===== config.mk =====
export PLATFORM = asap7
export DESIGN_NAME = bool_lut_pipe_flat
export DESIGN_NICKNAME = d
export VERILOG_FILES = /design/src/rtl/bool_lut_pipe_if.sv /design/src/rtl/bool_lut_pipe.sv /design/src/flat_wrapper.sv
export SDC_FILE = /design/constraint.sdc
export NUM_CORES = 1
export LEC_CHECK = 0
export BUFFER_PORTS_ARGS = -buffer_cell BUFx3_ASAP7_75t_R
export CORE_ASPECT_RATIO = 1.25
export CORE_MARGIN = 1.2
export CORE_UTILIZATION = 45
export CORNER = WC
export CTS_CLUSTER_DIAMETER = 8
export CTS_CLUSTER_SIZE = 10
export DETAILED_ROUTE_END_ITERATION = 16
export PLACE_DENSITY = 0.7
export SETUP_SLACK_MARGIN = 30.0
export SLEW_MARGIN = 20
export SYNTH_ARGS = -nofsm -noshare
export SYNTH_HDL_FRONTEND = slang
export SYNTH_SLANG_ARGS = --single-unit

===== constraint.sdc =====
# times in ps, capacitances in fF
create_clock -name clk -period 1159 [get_ports clk]
set_clock_uncertainty 15 [all_clocks]
set_input_delay 231.8 -clock clk [delete_from_list [all_inputs] [get_ports clk]]
set_output_delay 231.8 -clock clk [all_outputs]
set_load 2 [all_outputs]

===== src/rtl/bool_lut_pipe_if.sv =====
// Handshake bundle for bool_lut_pipe: table configuration, input/output beats and hit counter.
// The master side drives requests and beats; the slave side is the function unit.
interface bool_lut_pipe_if #(
    parameter int N_IN  = 3,
    parameter int CH    = 4,
    parameter int CNT_W = 16
);
    logic                   cfg_we;
    logic [(2**N_IN)-1:0]   cfg_data;
    logic                   cfg_ack;
    logic                   in_valid;
    logic                   in_ready;
    logic [CH*N_IN-1:0]     in_data;
    logic                   out_valid;
    logic                   out_ready;
    logic [CH-1:0]          out_data;
    logic                   cnt_clr;
    logic [CNT_W-1:0]       hit_cnt;

    modport master (
        output cfg_we, cfg_data, in_valid, in_data, out_ready, cnt_clr,
        input  cfg_ack, in_ready, out_valid, out_data, hit_cnt
    );

    modport slave (
        input  cfg_we, cfg_data, in_valid, in_data, out_ready, cnt_clr,
        output cfg_ack, in_ready, out_valid, out_data, hit_cnt
    );
endinterface


===== src/rtl/bool_lut_pipe.sv =====
// Multi-channel truth-table function unit: two-stage valid/ready pipeline sharing one
// programmable table, plus a saturating count of true results leaving the block.
module bool_lut_pipe #(
    parameter int                   N_IN     = 3,
    parameter int                   CH       = 4,
    parameter logic [(2**N_IN)-1:0] TT_RESET = 8'h15,
    parameter int                   CNT_W    = 16
) (
    input logic              clk,
    input logic              rst,
    bool_lut_pipe_if.slave   lut_if
);
    localparam int TT_W  = 2**N_IN;
    localparam int PC_W  = $clog2(CH + 1);
    localparam int SUM_W = ((CNT_W > PC_W) ? CNT_W : PC_W) + 1;
    localparam logic [CNT_W-1:0] CNT_MAX = {CNT_W{1'b1}};

    typedef enum logic {
        CFG_IDLE,
        CFG_ACK
    } cfg_state_e;

    cfg_state_e          cfg_state_q, cfg_state_d;
    logic [TT_W-1:0]     tt_q, tt_d;
    logic [CH*N_IN-1:0]  s1_data_q, s1_data_d;
    logic                v1_q, v1_d;
    logic [CH-1:0]       out_q, out_d;
    logic                v2_q, v2_d;
    logic [CNT_W-1:0]    cnt_q, cnt_d;

    logic                s2_load;
    logic                s1_free;
    logic                s1_take;
    logic                transfer;
    logic                cfg_write;
    logic [PC_W-1:0]     hits;
    logic [SUM_W-1:0]    sum;

    assign s2_load   = v1_q & (~v2_q | lut_if.out_ready);
    assign s1_free   = ~v1_q | s2_load;
    assign s1_take   = lut_if.in_valid & lut_if.in_ready;
    assign transfer  = v2_q & lut_if.out_ready;
    // The table only changes with the pipeline empty, so no beat ever sees a mixed table.
    assign cfg_write = (cfg_state_q == CFG_IDLE) & lut_if.cfg_we & ~v1_q & ~v2_q;

    assign lut_if.in_ready  = s1_free & ~lut_if.cfg_we;
    assign lut_if.out_valid = v2_q;
    assign lut_if.out_data  = out_q;
    assign lut_if.hit_cnt   = cnt_q;
    assign lut_if.cfg_ack   = (cfg_state_q == CFG_ACK);

    always_ff @(posedge clk) begin
        if (rst) begin
            cfg_state_q <= CFG_IDLE;
        end else begin
            cfg_state_q <= cfg_state_d;
        end
    end

    // The ACK state blocks a second write while the requester is still seeing the pulse.
    always_comb begin
        cfg_state_d = cfg_state_q;
        case (cfg_state_q)
            CFG_IDLE: if (cfg_write) cfg_state_d = CFG_ACK;
            CFG_ACK:  cfg_state_d = CFG_IDLE;
            default:  cfg_state_d = CFG_IDLE;
        endcase
    end

    always_comb begin
        hits = '0;
        for (int i = 0; i < CH; i++) begin
            hits = hits + PC_W'(out_q[i]);
        end
        sum = SUM_W'(cnt_q) + SUM_W'(hits);
    end

    always_comb begin
        tt_d      = tt_q;
        s1_data_d = s1_data_q;
        out_d     = out_q;
        cnt_d     = cnt_q;
        v1_d      = s1_take | (v1_q & ~s2_load);
        v2_d      = s2_load | (v2_q & ~lut_if.out_ready);

        if (s1_take) begin
            s1_data_d = lut_if.in_data;
        end
        if (s2_load) begin
            for (int i = 0; i < CH; i++) begin
                out_d[i] = tt_q[s1_data_q[i*N_IN +: N_IN]];
            end
        end
        if (cfg_write) begin
            tt_d = lut_if.cfg_data;
        end
        // Clear takes priority over a coincident transfer.
        if (lut_if.cnt_clr) begin
            cnt_d = '0;
        end else if (transfer) begin
            cnt_d = (sum > SUM_W'(CNT_MAX)) ? CNT_MAX : sum[CNT_W-1:0];
        end
    end

    always_ff @(posedge clk) begin
        if (rst) begin
            tt_q      <= TT_RESET;
            s1_data_q <= '0;
            v1_q      <= 1'b0;
            out_q     <= '0;
            v2_q      <= 1'b0;
            cnt_q     <= '0;
        end else begin
            tt_q      <= tt_d;
            s1_data_q <= s1_data_d;
            v1_q      <= v1_d;
            out_q     <= out_d;
            v2_q      <= v2_d;
            cnt_q     <= cnt_d;
        end
    end
endmodule


===== src/flat_wrapper.sv =====
// flat-port wrapper written by rule: the top's interface ports become plain ports
module bool_lut_pipe_flat 
#(
    parameter int                   N_IN     = 3,
    parameter int                   CH       = 4,
    parameter logic [(2**N_IN)-1:0] TT_RESET = 8'h15,
    parameter int                   CNT_W    = 16
)
  (clk, rst, lut_if_cfg_we, lut_if_cfg_data, lut_if_in_valid, lut_if_in_data, lut_if_out_ready, lut_if_cnt_clr, lut_if_cfg_ack, lut_if_in_ready, lut_if_out_valid, lut_if_out_data, lut_if_hit_cnt);
  bool_lut_pipe_if #(.N_IN(N_IN), .CH(CH), .CNT_W(CNT_W)) lut_if_i ();
  input logic clk;
  input logic rst;
  input wire logic [$bits(lut_if_i.cfg_we)-1:0] lut_if_cfg_we;
  input wire logic [$bits(lut_if_i.cfg_data)-1:0] lut_if_cfg_data;
  input wire logic [$bits(lut_if_i.in_valid)-1:0] lut_if_in_valid;
  input wire logic [$bits(lut_if_i.in_data)-1:0] lut_if_in_data;
  input wire logic [$bits(lut_if_i.out_ready)-1:0] lut_if_out_ready;
  input wire logic [$bits(lut_if_i.cnt_clr)-1:0] lut_if_cnt_clr;
  output wire logic [$bits(lut_if_i.cfg_ack)-1:0] lut_if_cfg_ack;
  output wire logic [$bits(lut_if_i.in_ready)-1:0] lut_if_in_ready;
  output wire logic [$bits(lut_if_i.out_valid)-1:0] lut_if_out_valid;
  output wire logic [$bits(lut_if_i.out_data)-1:0] lut_if_out_data;
  output wire logic [$bits(lut_if_i.hit_cnt)-1:0] lut_if_hit_cnt;
  assign lut_if_i.cfg_we = lut_if_cfg_we;
  assign lut_if_i.cfg_data = lut_if_cfg_data;
  assign lut_if_i.in_valid = lut_if_in_valid;
  assign lut_if_i.in_data = lut_if_in_data;
  assign lut_if_i.out_ready = lut_if_out_ready;
  assign lut_if_i.cnt_clr = lut_if_cnt_clr;
  assign lut_if_cfg_ack = lut_if_i.cfg_ack;
  assign lut_if_in_ready = lut_if_i.in_ready;
  assign lut_if_out_valid = lut_if_i.out_valid;
  assign lut_if_out_data = lut_if_i.out_data;
  assign lut_if_hit_cnt = lut_if_i.hit_cnt;
  bool_lut_pipe #(.N_IN(N_IN), .CH(CH), .TT_RESET(TT_RESET), .CNT_W(CNT_W)) u_core (.clk(clk), .rst(rst), .lut_if(lut_if_i));
endmodule

# Word-level counts from Yosys, hierarchy flattened

Cells that the tools add are included.

Output and inout port bits: 23
Input bits: 26
Flip-flop bits (word level): 43

Order comparisons: 5
Reduce and logical (&&, ||, !) cells: 1
$add $sub $neg: 4
Bitwise operators: 19
Mux-type cells: 11

Operator list:

| cell                                                 | count |
|---|---|
| adder 16 x 3 -> 17 bit                               | 1 |
| > comparator 17 x 16 -> 1 bit, second input constant | 1 |
| < comparator 3 x 4 -> 1 bit, second input constant   | 4 |
| 2-to-1 mux 16 bit                                    | 1 |
| binary-select mux 1 bit (select 3 bit)               | 4 |
| AND 1 bit                                            | 9 |
| adder 3 x 1 -> 3 bit                                 | 2 |
| inverter 1 bit                                       | 6 |
| 2-to-1 mux 1 bit                                     | 5 |
| OR 1 bit                                             | 4 |
| adder 1 x 1 -> 2 bit                                 | 1 |
| case mux 1 bit (2 select lines)                      | 1 |
| OR reduction 2 bit                                   | 1 |

# Longest topological paths before layout

Gate-level depths: netlist of the first run.

Depth after elaboration: 7
Depth in mapped cells: 11
Depth with buffers taken out: 11

# Least setup slack after synthesis of the first run

OpenSTA, ideal clock, no wires.

Path type: reg-to-reg
Start: register u_core.out_q[1], in the netlist u_core.lut_if.out_data[1]
End: register u_core.cnt_q[6], in the netlist u_core.lut_if.hit_cnt[6]
Path slack: 532.7 ps
Stages on the path, launching flop included: 12
Setup time: 28.4 ps
Data arrival time: 582.8 ps
Clock period less this slack: 626.3 ps
Path through: DFFHQNx1 -> FAx1 -> INVx1 -> OR4x1 -> INVx1 -> OR2x2 -> FAx1 -> INVx1 -> MAJx2 -> OR4x1 -> XNOR2x2 -> OA21x2

Longest elaborated chain between the ends: 6

RTL lines:

| item                                 | RTL line             | source |
|---|---|---|
| from (decl)                          | bool_lut_pipe.sv:27  | `logic [CH-1:0] out_q, out_d;` |
| from (signal assigned)               | bool_lut_pipe.sv:117 | `out_q <= out_d;` |
| adder 1 x 1 -> 2 bit *               | bool_lut_pipe.sv:73  | `hits = hits + PC_W'(out_q[i]);` |
| adder 3 x 1 -> 3 bit * (2 in series) | bool_lut_pipe.sv:73  |  |
| adder 16 x 3 -> 17 bit *             | bool_lut_pipe.sv:75  | `sum = SUM_W'(cnt_q) + SUM_W'(hits);` |
| > comparator 17 x 16 -> 1 bit        | bool_lut_pipe.sv:101 | `cnt_d = (sum > SUM_W'(CNT_MAX)) ? CNT_MAX : sum[CNT_W-1:0];` |
| 2-to-1 mux 16 bit *                  | bool_lut_pipe.sv:101 |  |
| to (signal assigned)                 | bool_lut_pipe.sv:119 | `cnt_q <= cnt_d;` |
| to (decl)                            | bool_lut_pipe.sv:29  | `logic [CNT_W-1:0] cnt_q, cnt_d;` |

Every way passes the cells marked *; elsewhere a longest branch is shown, timed or not.
A chain may end at the register's enable or synchronous reset.

# Worst setup path after layout of the first run

Same ends and word-level chain as after synthesis.

==> results_dict.tcl, run 1 <==
set metrics [dict create \
    io_pins 49 \
    rows 36 \
    worst_slew_pin_slew_ps 197 \
    cts_hold_buf 0 \
    syn-num-nets 334 \
    cp_max_fo 4 \
    hold_class "reg -> reg" \
    avgSynthCellArea_sq_um 0.118 \
    worstSetupStartpointType "flop" \
    gp_congestion 0.555 \
    combPwrFrac_pct 17.5 \
    regArea_sq_um 12.5 \
    die_area_sq_um 129 \
    crit_arrival_ps 717 \
    io_buffers 48 \
    dr_wl_m4_um 47 \
    cts_sinks 43 \
    grt_pass1_wl_um 1110 \
    drive_gt1_share_pct 42.2 \
    async_flop_share_pct 0 \
    die_h_um 12.4 \
    grt_max_degree 23 \
    routed_wl_um 664 \
    internal-power_w 0.0000511 \
    p_per_area_nw_per_um2 1740 \
    maxCapViolCount 0 \
    netlist_area_sq_um 36.0 \
    slew_headroom_pct 38.5 \
    grt_pass1_vias 2425 \
    core_sq_um 77.2 \
    min_period_ps 669 \
    start_util_pct 46.7 \
    clk_pin_slew_ps 63 \
    multi_input_area_sq_um 18.7 \
    synth_area_leaders "DFFHQNx1 (35%), OA211x2 (12%), BUFx2 (6.9%)" \
    cts_buffer_depth 2 \
    yosysTopAreaCellShare_pct 34.8 \
    drc 0 \
    p_sw_share_pct 26.0 \
    synth-warning-count 1 \
    fillCellCount 439 \
    slew_viol_final 0 \
    setup_viol 0 \
    cts_setup_buffers 0 \
    layout.nets 352 \
    setup_tns_ps 0 \
    initialDrtViolationCount 52 \
    required_ps 1207 \
    dr.pass1.iters 2 \
    postRouteAntennaNets 0 \
    routed-wl-m3_um 335 \
    fmax_mhz 1500 \
    hold_violations 0 \
    die_w_um 10.4 \
    synthTopCellsByCount "DFFHQNx1 (43), INVx1 (42), OA211x2 (38)" \
    synth_cell_types 25 \
    grt_overflow_total 0 \
    vias 2475 \
    syn_inst 306 \
    rsz0062_at_grt "no" \
    synthToLayoutAreaGrowth_pct 11.6 \
    vias_per_cell 6.23 \
    cts_tree "done" \
    wl_per_cell_um 1.67 \
    synth_most_common_cell "DFFHQNx1" \
    crit_type "reg -> reg" \
    placed_cell_area_sq_um 39.5 \
    timing.hold.ws_ps 66.6 \
    ir_drop_mv 0.700 \
    p_leak_nw 533 \
    p_switching_w 0.0000182 \
    timing.final.crit_share_pct 57.7 \
    dp_hpwl_um 525 \
    synth-seq-cells 43 \
    ys.flop_type "DFFHQNx1" \
    power.clock.fraction_pct 27.4 \
    critical_path.endpoint_type "flop" \
    seq_power_share_pct 55.1 \
    root_buffer "BUFx2" \
    n_antenna_cell 0 \
    post_cts_resized 0 \
    grtUsageTotal_pct 6.60 \
    cts-htree-levels 2 \
    status "finished, final reports clean" \
    clock_latency_ps 83 \
    synth_top_area_cell "DFFHQNx1" \
    m2_length_um 257 \
    cts_buffers 5 \
    stdcell_area_sq_um 40.2 \
    seq_area_frac_synth_pct 34.8 \
]
==> path summary, 6_finish.rpt <==
path / startpoint / to / slack, ps / cells past startpoint
worst max-delay path: u_core.lut_if.out_data[1]$_SDFFE_PP0P_ / u_core.lut_if.hit_cnt[6]$_SDFFE_PP0P_ / 490 / 11
worst min-delay path: u_core.v1_q$_SDFF_PP0_ / u_core.lut_if.out_valid$_SDFF_PP0_ / 67 / 1
worst max register to register: u_core.lut_if.out_data[1]$_SDFFE_PP0P_ / u_core.lut_if.hit_cnt[6]$_SDFFE_PP0P_ / 490 / 11
worst min register to register: u_core.v1_q$_SDFF_PP0_ / u_core.lut_if.out_valid$_SDFF_PP0_ / 67 / 1
==> state kept, by name (all words and copies together), names as in the netlist <==
signal / count
u_core.lut_if.hit_cnt: 16
u_core.v1_q: 1
u_core.tt_q: 8
u_core.lut_if.cfg_ack: 1
u_core.lut_if.out_data: 4
u_core.s1_data_q: 12
u_core.lut_if.out_valid: 1
==> metrics by stage <==
step           setup slack (ps)  utilization [%]  instances  total power (W)
3_3_place_gp                503             51.2        389        0.0000521
4_1_cts                     490             52.2        397        0.0000701
6_report                    490             52.2        397        0.0000698
2_1_floorplan               533                -        306        0.0000504
3_5_place_dp                499             51.2        389        0.0000522
5_1_grt                     465             52.2        397        0.0000721
==> logic make-up (layout without fill, tap and decap cells) <==
family | Yosys count | in the layout | synth area share (%)
AO/OA/AOI/OAI | 89 | 89 | 26.6
AND/OR/NAND/NOR | 84 | 84 | 20.8
buffers and inverters | 80 | 99 | 13.2
flip-flops | 43 | 43 | 34.8
XOR/XNOR | 7 | 7 | 3.11
adder cells (fa/ha/maj) | 3 | 3 | 1.50
==> layout make-up <==
type | instances | share of cell area [%]
clock buffers | 7 | 1.70
flip-flops and latches | 43 | 31.2
inverters | 43 | 4.71
clock inverters | 1 | 0.181
repair buffers | 48 | 10.4
well taps | 72 | 5.22
multi-input cells | 183 | 46.6
==> layout by cell type, fill, tap and decap left out, drive strengths merged <==
cell,n
XNOR2,6
OA211,38
AND2,9
AO21,21
FA,2
INV,44
NAND2,24
AOI22,1
AND3,4
OR3,18
OR4,6
MAJ,1
OR5,1
XOR2,1
OAI21,10
NOR2,9
AOI21,5
BUF,55
AND4,2
DFFHQN,43
OA21,14
OR2,11
==> power groups by stage <==
| stage | Combinational [W] | Sequential (W) | Clock [W] |
|---|---|---|---|
| final | 0.0000122 | 0.0000385 | 0.0000191 |
| after global routing | 0.0000129 | 0.0000387 | 0.0000205 |
| after CTS | 0.0000123 | 0.0000385 | 0.0000193 |
| after detailed placement | 0.0000122 | 0.0000399 | 0 |
| after global placement | 0.0000122 | 0.0000399 | 0 |
| after floorplan | 0.0000112 | 0.0000392 | 0 |
==> routing by layer <==
metal	global-route usage, %	vias up	share of wire [%]
M3	14.3	105	50
M5	1.91	0	3.6
M6	0	0	0
M2	13.5	1308	39
M1	-	1039	-
M7	0	-	0
M4	2.38	23	7.1
==> critical path, stage by stage, from the launching register on <==
cell and delay, ps:
DFFHQNx1 117, FAx1 105, INVx1 33, OR4x1 46
INVx1 30, OR2x2 44, FAx1 35, INVx1 34
MAJx2 56, OR4x1 61, XNOR2x2 45, OA21x2 29
Note: power is estimated with default switching activity, not from simulation.
==> run 2, diff against run 1 <==
clock period = 690 ps   (was 1159 ps; I/O delays follow)
==> run 2 against run 1 <==
Net effect: combinational power increased by 70%; setup slack got worse by 440 ps; wire length increased by 0.15%; final cell count increased by 1.3%; critical path type unchanged.
==> results_dict.tcl, run 2 (same netlist as run 1, synthesis figures left out) <==
set metrics [dict create \
    status "finished, final reports clean" \
    required_ps 735 \
    n_antenna_cell 0 \
    slew_headroom_pct 36.8 \
    path_delay_family "adder cells" \
    m2_length_um 239 \
    hold_violations 0 \
    crit_arrival_ps 684 \
    clk_pin_slew_ps 59 \
    rsz0062_at_grt "no" \
    maxCapViolCount 0 \
    slowest_stage "DFFHQNx1" \
    routed_wl_um 665 \
    rows 36 \
    postRouteAntennaNets 0 \
    core_sq_um 77.2 \
    grt_pass1_vias 2406 \
    hold_class "in -> reg" \
    layout.nets 357 \
    initialDrtViolationCount 69 \
    drive_gt1_share_pct 43.0 \
    final_cell_mix "BUFx3 (48), DFFHQNx1 (43), INVx1 (42)" \
    root_buffer "BUFx2" \
    wl_per_cell_um 1.65 \
    dr_wl_m4_um 53 \
    cts_buffers 5 \
    drc 0 \
    grt_pass1_wl_um 1080 \
    post_cts_resized 0 \
    grt_overflow_total 0 \
    die_w_um 10.4 \
    p_leak_nw 538 \
    dp_cells 390 \
    die_area_sq_um 129 \
    setup_tns_ps 0 \
    min_period_ps 639 \
    worstSetupStartpointType "flop" \
    cts_tree "done" \
    start_util_pct 46.7 \
    worst-path-buf-inv 3 \
    synthToLayoutAreaGrowth_pct 12.4 \
    timing.hold.ws_ps 57.2 \
    worst_slew_pin_slew_ps 202 \
    clock_latency_ps 81 \
    fillCellCount 422 \
    dr.max_layer_used "M5" \
    routed-wl-m3_um 350 \
    cts-htree-levels 2 \
    fmax_mhz 1570 \
    cp_max_fo 4 \
    dr.pass1.iters 3 \
    cts_buffer_depth 2 \
    largest_reg_flops 16 \
    crit_chain "FAx1 > INVx1 > OR4x1 > INVx1 > OR2x2 > FAx1 > INVx1 > MAJx2 > OR4x1 > XNOR2x2 > OA21x2" \
    slew_viol_final 0 \
    gp_congestion 0.557 \
    dp_hpwl_um 529 \
    vias_per_cell 6.32 \
    cts_hold_buf 0 \
    io_pins 49 \
    critical_path.endpoint_type "flop" \
    path_common_cell "INVx1" \
    instances_no_fill 402 \
    layout_commonest_cell "BUFx3" \
    grtUsageTotal_pct 6.40 \
    slowest_delay_ps 111 \
    p_per_area_nw_per_um2 2830 \
    grt_max_degree 23 \
    cts_sinks 43 \
    crit_type "reg -> reg" \
    die_h_um 12.4 \
    io_buffers 48 \
    setup_viol 0 \
    ir_drop_mv 0.766 \
    vias 2541 \
    timing.final.crit_share_pct 92.6 \
]
-- run 2: cell types whose count changed in the layout (fill, tap and decap cells not counted), sizes merged --
cell,delta
BUF,+6
INV,-1
-- run 2: power by group --
part	switching [W]	internal [W]
Sequential	0.00000351	0.0000609
Combinational	0.00000816	0.0000121
Clock	0.0000183	0.0000110
-- run 2: layout make-up --
type	instances	area (sq um)	area share, %
Clock buffer	8	0.671	1.66
Inverter	43	1.90	4.68
Multi-Input combinational cell	183	18.7	46.3
Sequential cell	43	12.5	30.9
Tap cell	72	2.10	5.18
Timing Repair Buffer	53	4.56	11.3
-- run 2: what timing repair did --
| action | 4_1_cts | 5_1_grt |
|---|---|---|
| gates cloned | 0 | 0 |
| endpoints found under the hold margin | 0 | 0 |
| setup buffers | 1 | 3 |
| setup endpoints to repair | 1 | 3 |
| pin swaps | 1 | 2 |
-- run 2: stage by stage --
step                util [%]  worst slack [ps]  total power, W  instance area [sq um]
finish                  52.5              51.1        0.000115                   40.5
global route            52.5              25.3        0.000118                   40.5
CTS                     52.2              33.8        0.000115                   40.3
detailed placement      51.3              32.9       0.0000874                   39.6
global placement        51.3              49.2       0.0000872                   39.6
floorplan                  -              63.7       0.0000843                   36.0
-- run 2: per-layer routing --
metal	vias to the layer above	GRT usage [%]
M4	24	2.53
M3	108	14.3
M6	0	0
M1	1050	-
M5	0	1.79
M7	-	0
M2	1359	12.3
-- run 2: worst paths after layout --
| path | from | endpoint | slack [ps] | cells past startpoint |
|---|---|---|---|---|
| hold / removal | rst | u_core.lut_if.out_valid$_SDFF_PP0_ | 57 | 2 |
| setup / recovery | u_core.lut_if.out_data[0]$_SDFFE_PP0P_ | u_core.lut_if.hit_cnt[6]$_SDFFE_PP0P_ | 51 | 11 |
| setup reg to reg | u_core.lut_if.out_data[0]$_SDFFE_PP0P_ | u_core.lut_if.hit_cnt[6]$_SDFFE_PP0P_ | 51 | 11 |
| hold reg to reg | u_core.lut_if.hit_cnt[15]$_SDFFE_PP0P_ | u_core.lut_if.hit_cnt[15]$_SDFFE_PP0P_ | 68 | 1 |
